**src/rtl/mac_array_ctrl.sv**
```systemverilog
// Job sequencer for MAC_array: clears the array, streams DMA beats into it,
// waits out the array pipeline and hands the dot product to a result port.
module mac_array_ctrl #(
    parameter int BEATS_W = 8,
    parameter int MAC_LAT = 2,
    parameter int ACC_W   = 16
) (
    input  logic               clk,
    input  logic               rst,
    input  logic               cfg_valid,
    output logic               cfg_ready,
    input  logic [BEATS_W-1:0] cfg_beats,
    input  logic [ACC_W-1:0]   cfg_bias,
    output logic               cfg_err,
    input  logic               dma_valid,
    output logic               dma_ready,
    output logic               mac_en,
    output logic               mac_clr,
    output logic [ACC_W-1:0]   mac_bias,
    output logic               mac_read_en,
    input  logic [ACC_W-1:0]   mac_dot,
    output logic               res_valid,
    output logic [ACC_W-1:0]   res_data,
    input  logic               res_ready,
    output logic               busy
);

    localparam int DRAIN_W = $clog2(MAC_LAT + 1);

    typedef enum logic [2:0] {
        S_IDLE,
        S_CLEAR,
        S_STREAM,
        S_DRAIN,
        S_OUTPUT
    } state_t;

    state_t               state_q;
    logic [BEATS_W-1:0]   beats_q;
    logic [DRAIN_W-1:0]   drain_q;
    logic [ACC_W-1:0]     bias_q;
    logic [ACC_W-1:0]     res_q;

    always_ff @(posedge clk) begin
        if (rst) begin
            state_q <= S_IDLE;
            beats_q <= '0;
            drain_q <= '0;
            bias_q  <= '0;
            res_q   <= '0;
        end else begin
            case (state_q)
                S_IDLE: begin
                    if (cfg_valid && (cfg_beats != '0)) begin
                        beats_q <= cfg_beats;
                        bias_q  <= cfg_bias;
                        state_q <= S_CLEAR;
                    end
                end
                S_CLEAR: begin
                    state_q <= S_STREAM;
                end
                S_STREAM: begin
                    if (dma_valid) begin
                        beats_q <= beats_q - BEATS_W'(1);
                        if (beats_q == BEATS_W'(1)) begin
                            drain_q <= DRAIN_W'(MAC_LAT);
                            state_q <= S_DRAIN;
                        end
                    end
                end
                S_DRAIN: begin
                    drain_q <= drain_q - DRAIN_W'(1);
                    // The array output is valid on the last drain cycle.
                    if (drain_q == DRAIN_W'(1)) begin
                        res_q   <= mac_dot;
                        state_q <= S_OUTPUT;
                    end
                end
                S_OUTPUT: begin
                    if (res_ready) begin
                        state_q <= S_IDLE;
                    end
                end
                default: begin
                    state_q <= S_IDLE;
                end
            endcase
        end
    end

    // mac_en stays combinational so the array samples the channels in the beat's own cycle.
    assign cfg_ready   = (state_q == S_IDLE);
    assign cfg_err     = (state_q == S_IDLE) && cfg_valid && (cfg_beats == '0);
    assign dma_ready   = (state_q == S_STREAM);
    assign mac_en      = (state_q == S_STREAM) && dma_valid;
    assign mac_clr     = (state_q == S_CLEAR);
    assign mac_bias    = bias_q;
    assign mac_read_en = (state_q == S_DRAIN) && (drain_q == DRAIN_W'(1));
    assign res_valid   = (state_q == S_OUTPUT);
    assign res_data    = res_q;
    assign busy        = (state_q != S_IDLE);

endmodule

```
**config.mk**
```make
export PLATFORM = asap7
export DESIGN_NAME = mac_array_ctrl
export DESIGN_NICKNAME = d
export VERILOG_FILES = /design/src/rtl/mac_array_ctrl.sv
export SDC_FILE = /design/constraint.sdc
export NUM_CORES = 1
export LEC_CHECK = 0
export ABC_AREA = 1
export BUFFER_PORTS_ARGS = -buffer_cell BUFx2_ASAP7_75t_R
export CORE_ASPECT_RATIO = 1.4
export CORE_UTILIZATION = 50
export CORNER = TC
export DETAILED_ROUTE_END_ITERATION = 8
export GPL_ROUTABILITY_DRIVEN = 0
export MAX_ROUTING_LAYER = M5
export PLACE_DENSITY = 0.86
export SLEW_MARGIN = 20
export SYNTH_ARGS = -nofsm -noshare
export SYNTH_HDL_FRONTEND = slang
export SYNTH_SLANG_ARGS = --single-unit
```
**constraint.sdc**
```tcl
# times in ps, capacitances in fF
create_clock -name clk -period 540 [get_ports clk]
set_clock_uncertainty 20 [all_clocks]
set_input_delay 27 -clock clk [delete_from_list [all_inputs] [get_ports clk]]
set_output_delay 27 -clock clk [all_outputs]
set_load 0.5 [all_outputs]
```
### After elaboration in Yosys (flattened, before gate mapping)

Cells that the tools add are included.

| storage, ports and cells | value |
|---|---|
| input port bits | 45 |
| latch bits | 0 |
| word-level logic and storage cells | 46 |
| memory bits (read-only) | 0 |
| output and inout port bits | 40 |
| memories kept | 0 |
| flip-flop bits (word level) | 45 |
| RAM bits | 0 |

| operators by class | value |
|---|---|
| reductions and logical operators | 16 |
| mux-type cells | 12 |
| shifts and indexed selects | 0 |
| multiply operators | 0 |
| equal/unequal tests | 11 |
| bitwise logic cells | 0 |
| magnitude comparators | 0 |
| $add $sub $neg | 2 |
| divide/modulo/power cells | 0 |

Operator list:

| operator | count |
|---|---|
| two-way mux 8 bit | 2 |
| one-hot mux 8 bit (2 select lines) | 1 |
| two-way mux 3 bit | 5 |
| one-hot mux 3 bit (5 select lines) | 1 |
| equality test 8 x 1 -> 1 bit (second input constant) | 1 |
| logical NOT 8 bit | 1 |
| nonzero test 8 bit | 1 |
| subtractor 8 x 1 -> 8 bit (second input constant) | 1 |
| equality test 3 x 2 -> 1 bit (second input constant) | 2 |
| inequality test 2 x 1 -> 1 bit (second input constant) | 3 |
| AND reduction 3 bit | 2 |
| logical AND 1 bit | 5 |
| AND reduction 5 bit | 1 |
| two-way mux 2 bit | 2 |
| inequality test 2 bit (second input constant) | 2 |
| one-hot mux 2 bit (2 select lines) | 1 |
| AND reduction 2 bit | 2 |
| nonzero test 2 bit | 2 |
| equality test 3 x 1 -> 1 bit (second input constant) | 1 |
| equality test 3 bit (second input constant) | 1 |
| logical NOT 3 bit | 1 |
| nonzero test 3 bit | 1 |
| equality test 2 x 1 -> 1 bit (second input constant) | 1 |
| subtractor 2 x 1 -> 2 bit (second input constant) | 1 |

### Logic depth before layout (Yosys ltp)

| depth | value |
|---|---|
| word-level depth | 4 |
| mapped depth | 8 |
| gate-level depth less buffers | 8 |

### Least setup slack after synthesis

No wires, ideal clock.

| timing path | value |
|---|---|
| path type | register to register |
| start | register state_q[1] |
| end | register res_q[10] (netlist: res_data[10]) |
| required time | 502.6 ps |
| library setup time | 17.4 ps |
| arrival time | 233.9 ps |
| clock period less this slack | 271.3 ps |
| buffers on the path | 2 |
| setup slack | 268.7 ps |
| stages on the path, launching flop included | 8 |
| cells stage by stage | DFFHQNx1 > INVx2 > NAND2x1 > OR3x1 > BUFx3 > BUFx3 > OA21x2 > OA21x2 |

| on the way | value |
|---|---|
| word-level cells in the longest chain between the ends | 2 |

Ends and longest elaborated chain:

| element | RTL line | source |
|---|---|---|
| start, declared | 38 | `state_t state_q;` |
| start signal, assigned | 46 | `state_q <= S_IDLE;` |
| start signal, assigned | 57 | `state_q <= S_CLEAR;` |
| start signal, assigned | 61 | `state_q <= S_STREAM;` |
| equality test 3 x 2 -> 1 bit | 52 | `case (state_q)` |
| AND reduction 2 bit (no line) | n/a |  |
| end signal, assigned | 76 | `res_q <= mac_dot;` |
| end, declared | 42 | `logic [ACC_W-1:0] res_q;` |

Every way passes these cells.
A chain may end at the register's enable or synchronous reset.

### Worst setup path in the final report

| timing path | value |
|---|---|
| start | register state_q[1] |
| end | output mac_read_en |

| on the way | value |
|---|---|
| word-level cells in the longest chain between the ends | 2 |

Ends and longest elaborated chain:

| element | RTL line | source |
|---|---|---|
| equality test 3 x 2 -> 1 bit | 99 | `assign mac_read_en = (state_q == S_DRAIN) && (drain_q == DRAIN_W'(1));` |
| logical AND 1 bit | 99 |  |
| end, declared | 20 | `output logic mac_read_en,` |

Every way passes these cells.

==> impl_metrics.toml <==
[cts]
cts_tree = "built"
cts_root_buf = "BUFx2"
clk_latency_ps = 56
cts.path.max_buffers = 2
cts_inserted_buffers = 5
htreeDepth = 2
path_clk_slew_ps = 41
postCtsSetupBuffers = 0
hold_buffers = 86
numClockSinks = 45
cts_resized = 0

[timing]
setup_tns_ps = 0
period_needed_ps = 396.4
worst_pin_slew_ps = 247.1
max_freq_mhz = 2523
rsz0062_at_grt = "false"
holdWs_ps = 2.025
hold_violations = 0
slew_violations = 0
fin_crit_sh = 0.7340
maxSlewHeadroom = 0.2279
setup_violations = 0

[yosys]
synth_comb_area_leader = "compound AO/OA/AOI/OAI gates"
synth_compound_area_frac = 0.3227
yosysTopAreaCell = "DFFHQNx1"
synth_ff_type = "DFFHQNx1"
synthSimpleGateAreaFrac = 0.1812
seq_area_frac_synth = 0.3883
synth_area_leaders = "DFFHQNx1 (39%), OA21x2 (20%), INVx1 (7.0%), NAND2x1 (6.2%), AOI21x1 (4.1%)"
ys_types = 24
synth-xor-area-share = 0.004745
synth_nets = 323
yosys_register_bits = 45
yosysTopAreaCellShare = 0.3883
async_reset_ff_frac = 0
avgSynthCellArea_um2 = 0.1216
synth_fa_ha_area_frac = 0
synthesis.area_um2 = 33.80
synthCells = 278
yosysWarnings = 1

[drt]
num_vias = 3015
drt_wl_total_um = 818
avgViaCountPerCell = 5.798
drtIter0Drc = 31
antenna_left = 0
post_drt_wl_per_cell_um = 1.573
firstDrtPassIters = 3
drc = 0

[setup_path]
worst-path-max-fanout = 19
endpoint_kind = "output pin"
crit_required_ps = 493
cp_cell_sequence = "INVx2 > NAND2x1 > OR3x1 > INVx3 > BUFx2"
reg2reg_depth = 7
path_delay_family = "buffers and inverters"
worstSetupStartpointType = "register"
rr_startpoint = "state_q[0]"
cp_num_buf_inv = 3
critPathKind = "register to output pin"
cp_slowest_cell = "OR3x1"
regToRegEndpoint = "mac_bias[12]"
slowest_delay_ps = 81
rrSetupSlack_ps = 210
arrival_ps = 349
startpoint = "state_q[1]"

[cells_and_area]
drive_above_1_share = 0.5911
num-fill-cells = 321
nets = 495
final_common_cell = "BUFx2"
num_antenna_cells = 0
area_growth_pct = 43.92
final_util = 0.7446
final_cell_mix = "BUFx2 (180), OA21x2 (66), INVx1 (54)"

[flow_run]
maxCapViolCount = 0

[floorplan]
ioPinCount = 85
dieArea_um2 = 104.9
core_area_um2 = 65.32
initial_core_util = 0.5174
chipHeight_um = 11.73
die_x_um = 8.948
fp-row-count = 35

[status]
outcome = "finished clean"

[grt]
grt_pass1_wl_um = 1334
grt_pass1_vias = 3006
grt_use_total = 0.1286
gr-usage-m3 = 0.2267
m4_usage = 0.03010
overflow = 0
grt_max_degree = 35
gr-usage-m2 = 0.1851
grt_busiest_layer = "M3"

[pwr]
leakage_nw = 43.74
powerDensity_mw_per_mm2 = 7492
peakVddDrop_mv = 2.269

[hold_path]
hold_path_startpoint = "cfg_bias[3]"
holdPathEnd = "mac_bias[3]"
hold_class = "primary input to register"
hold_depth = 4

[place]
hpwlAfterDp_um = 522.1
numPortBuffers = 84
-- Yosys cell counts, types with 2 or more instances --
cell type  number
DFFHQNx1       45
NAND2x2         3
AND3x1          3
OA21x2         66
AOI22x1         2
AOI21x1        12
NOR2x1         16
NAND3x1         3
AND2x2          6
NOR2x2          4
OAI21x1         9
BUFx2           4
INVx2           3
OAI22x1         2
BUFx3           5
OR3x1           2
NAND2x1        24
INVx1          54
AO21x1          9
AOI211x1        2
-- per-layer routing --
| layer | part of all wire | wire length, um |
|---|---|---|
| M4 | 0.089 | 73 |
| M7 | 0 | 0 |
| M5 | 0.045 | 37 |
| M2 | 0.32 | 265 |
| M3 | 0.54 | 442 |
| M6 | 0 | 0 |
-- layout make-up --
cell class                 instances  area (um2)  area share
clock buffer                       7      0.9185     0.01888
inverter                          58       2.610     0.05366
multi-input combinational        165       17.19      0.3534
sequential                        45       13.12      0.2698
tap                               70       2.041     0.04197
timing repair buffer             175       12.76      0.2623
-- worst max-delay path by stage --
| stage | cells past startpoint | slack (ps) | end |
|---|---|---|---|
| finish | 5 | 144 | mac_read_en |
| global route | 5 | 127 | mac_read_en |
| CTS | 5 | 147 | mac_read_en |
| detailed placement | 5 | 214 | mac_read_en |
| global placement | 5 | 219 | mac_read_en |
| floorplan | 7 | 269 | res_data[10] |
-- report_power, final --
group / total (mW) / switching (mW) / internal (mW)
registers: 0.137 / 0.0120 / 0.125
clock network: 0.0633 / 0.0321 / 0.0312
logic: 0.164 / 0.0877 / 0.0762
-- state kept, by name, summed over array words and instances, names as in the netlist --
name and flops:
beats_q 8, drain_q 2, mac_bias 16, res_data 16
state_q 3
-- logic make-up (layout without fill, tap and decap cells) --
kind of cell / after synthesis / after routing
AOI/OAI and AO/OA: 102 / 102
DFF: 45 / 45
and+or+nand+nor: 62 / 62
buffers and inverters: 68 / 240
xor gates and xnor gates: 1 / 1
-- worst min-delay path: stages --
cell and delay (ps):
BUFx2 15, BUFx2 17, BUFx2 17, OA21x2 22
-- stage by stage --
step	area, um2	std cells	power, mW	setup WS (ps)
after floorplan	33.80	278	0.2604	268.7
after global placement	41.09	422	0.2864	219.0
after detailed placement	41.09	422	0.2885	213.6
after CTS	48.27	515	0.3628	146.8
after global routing	48.64	520	0.3762	127.4
final	48.64	520	0.3644	143.6
Note: power is estimated with default switching activity, not from simulation.
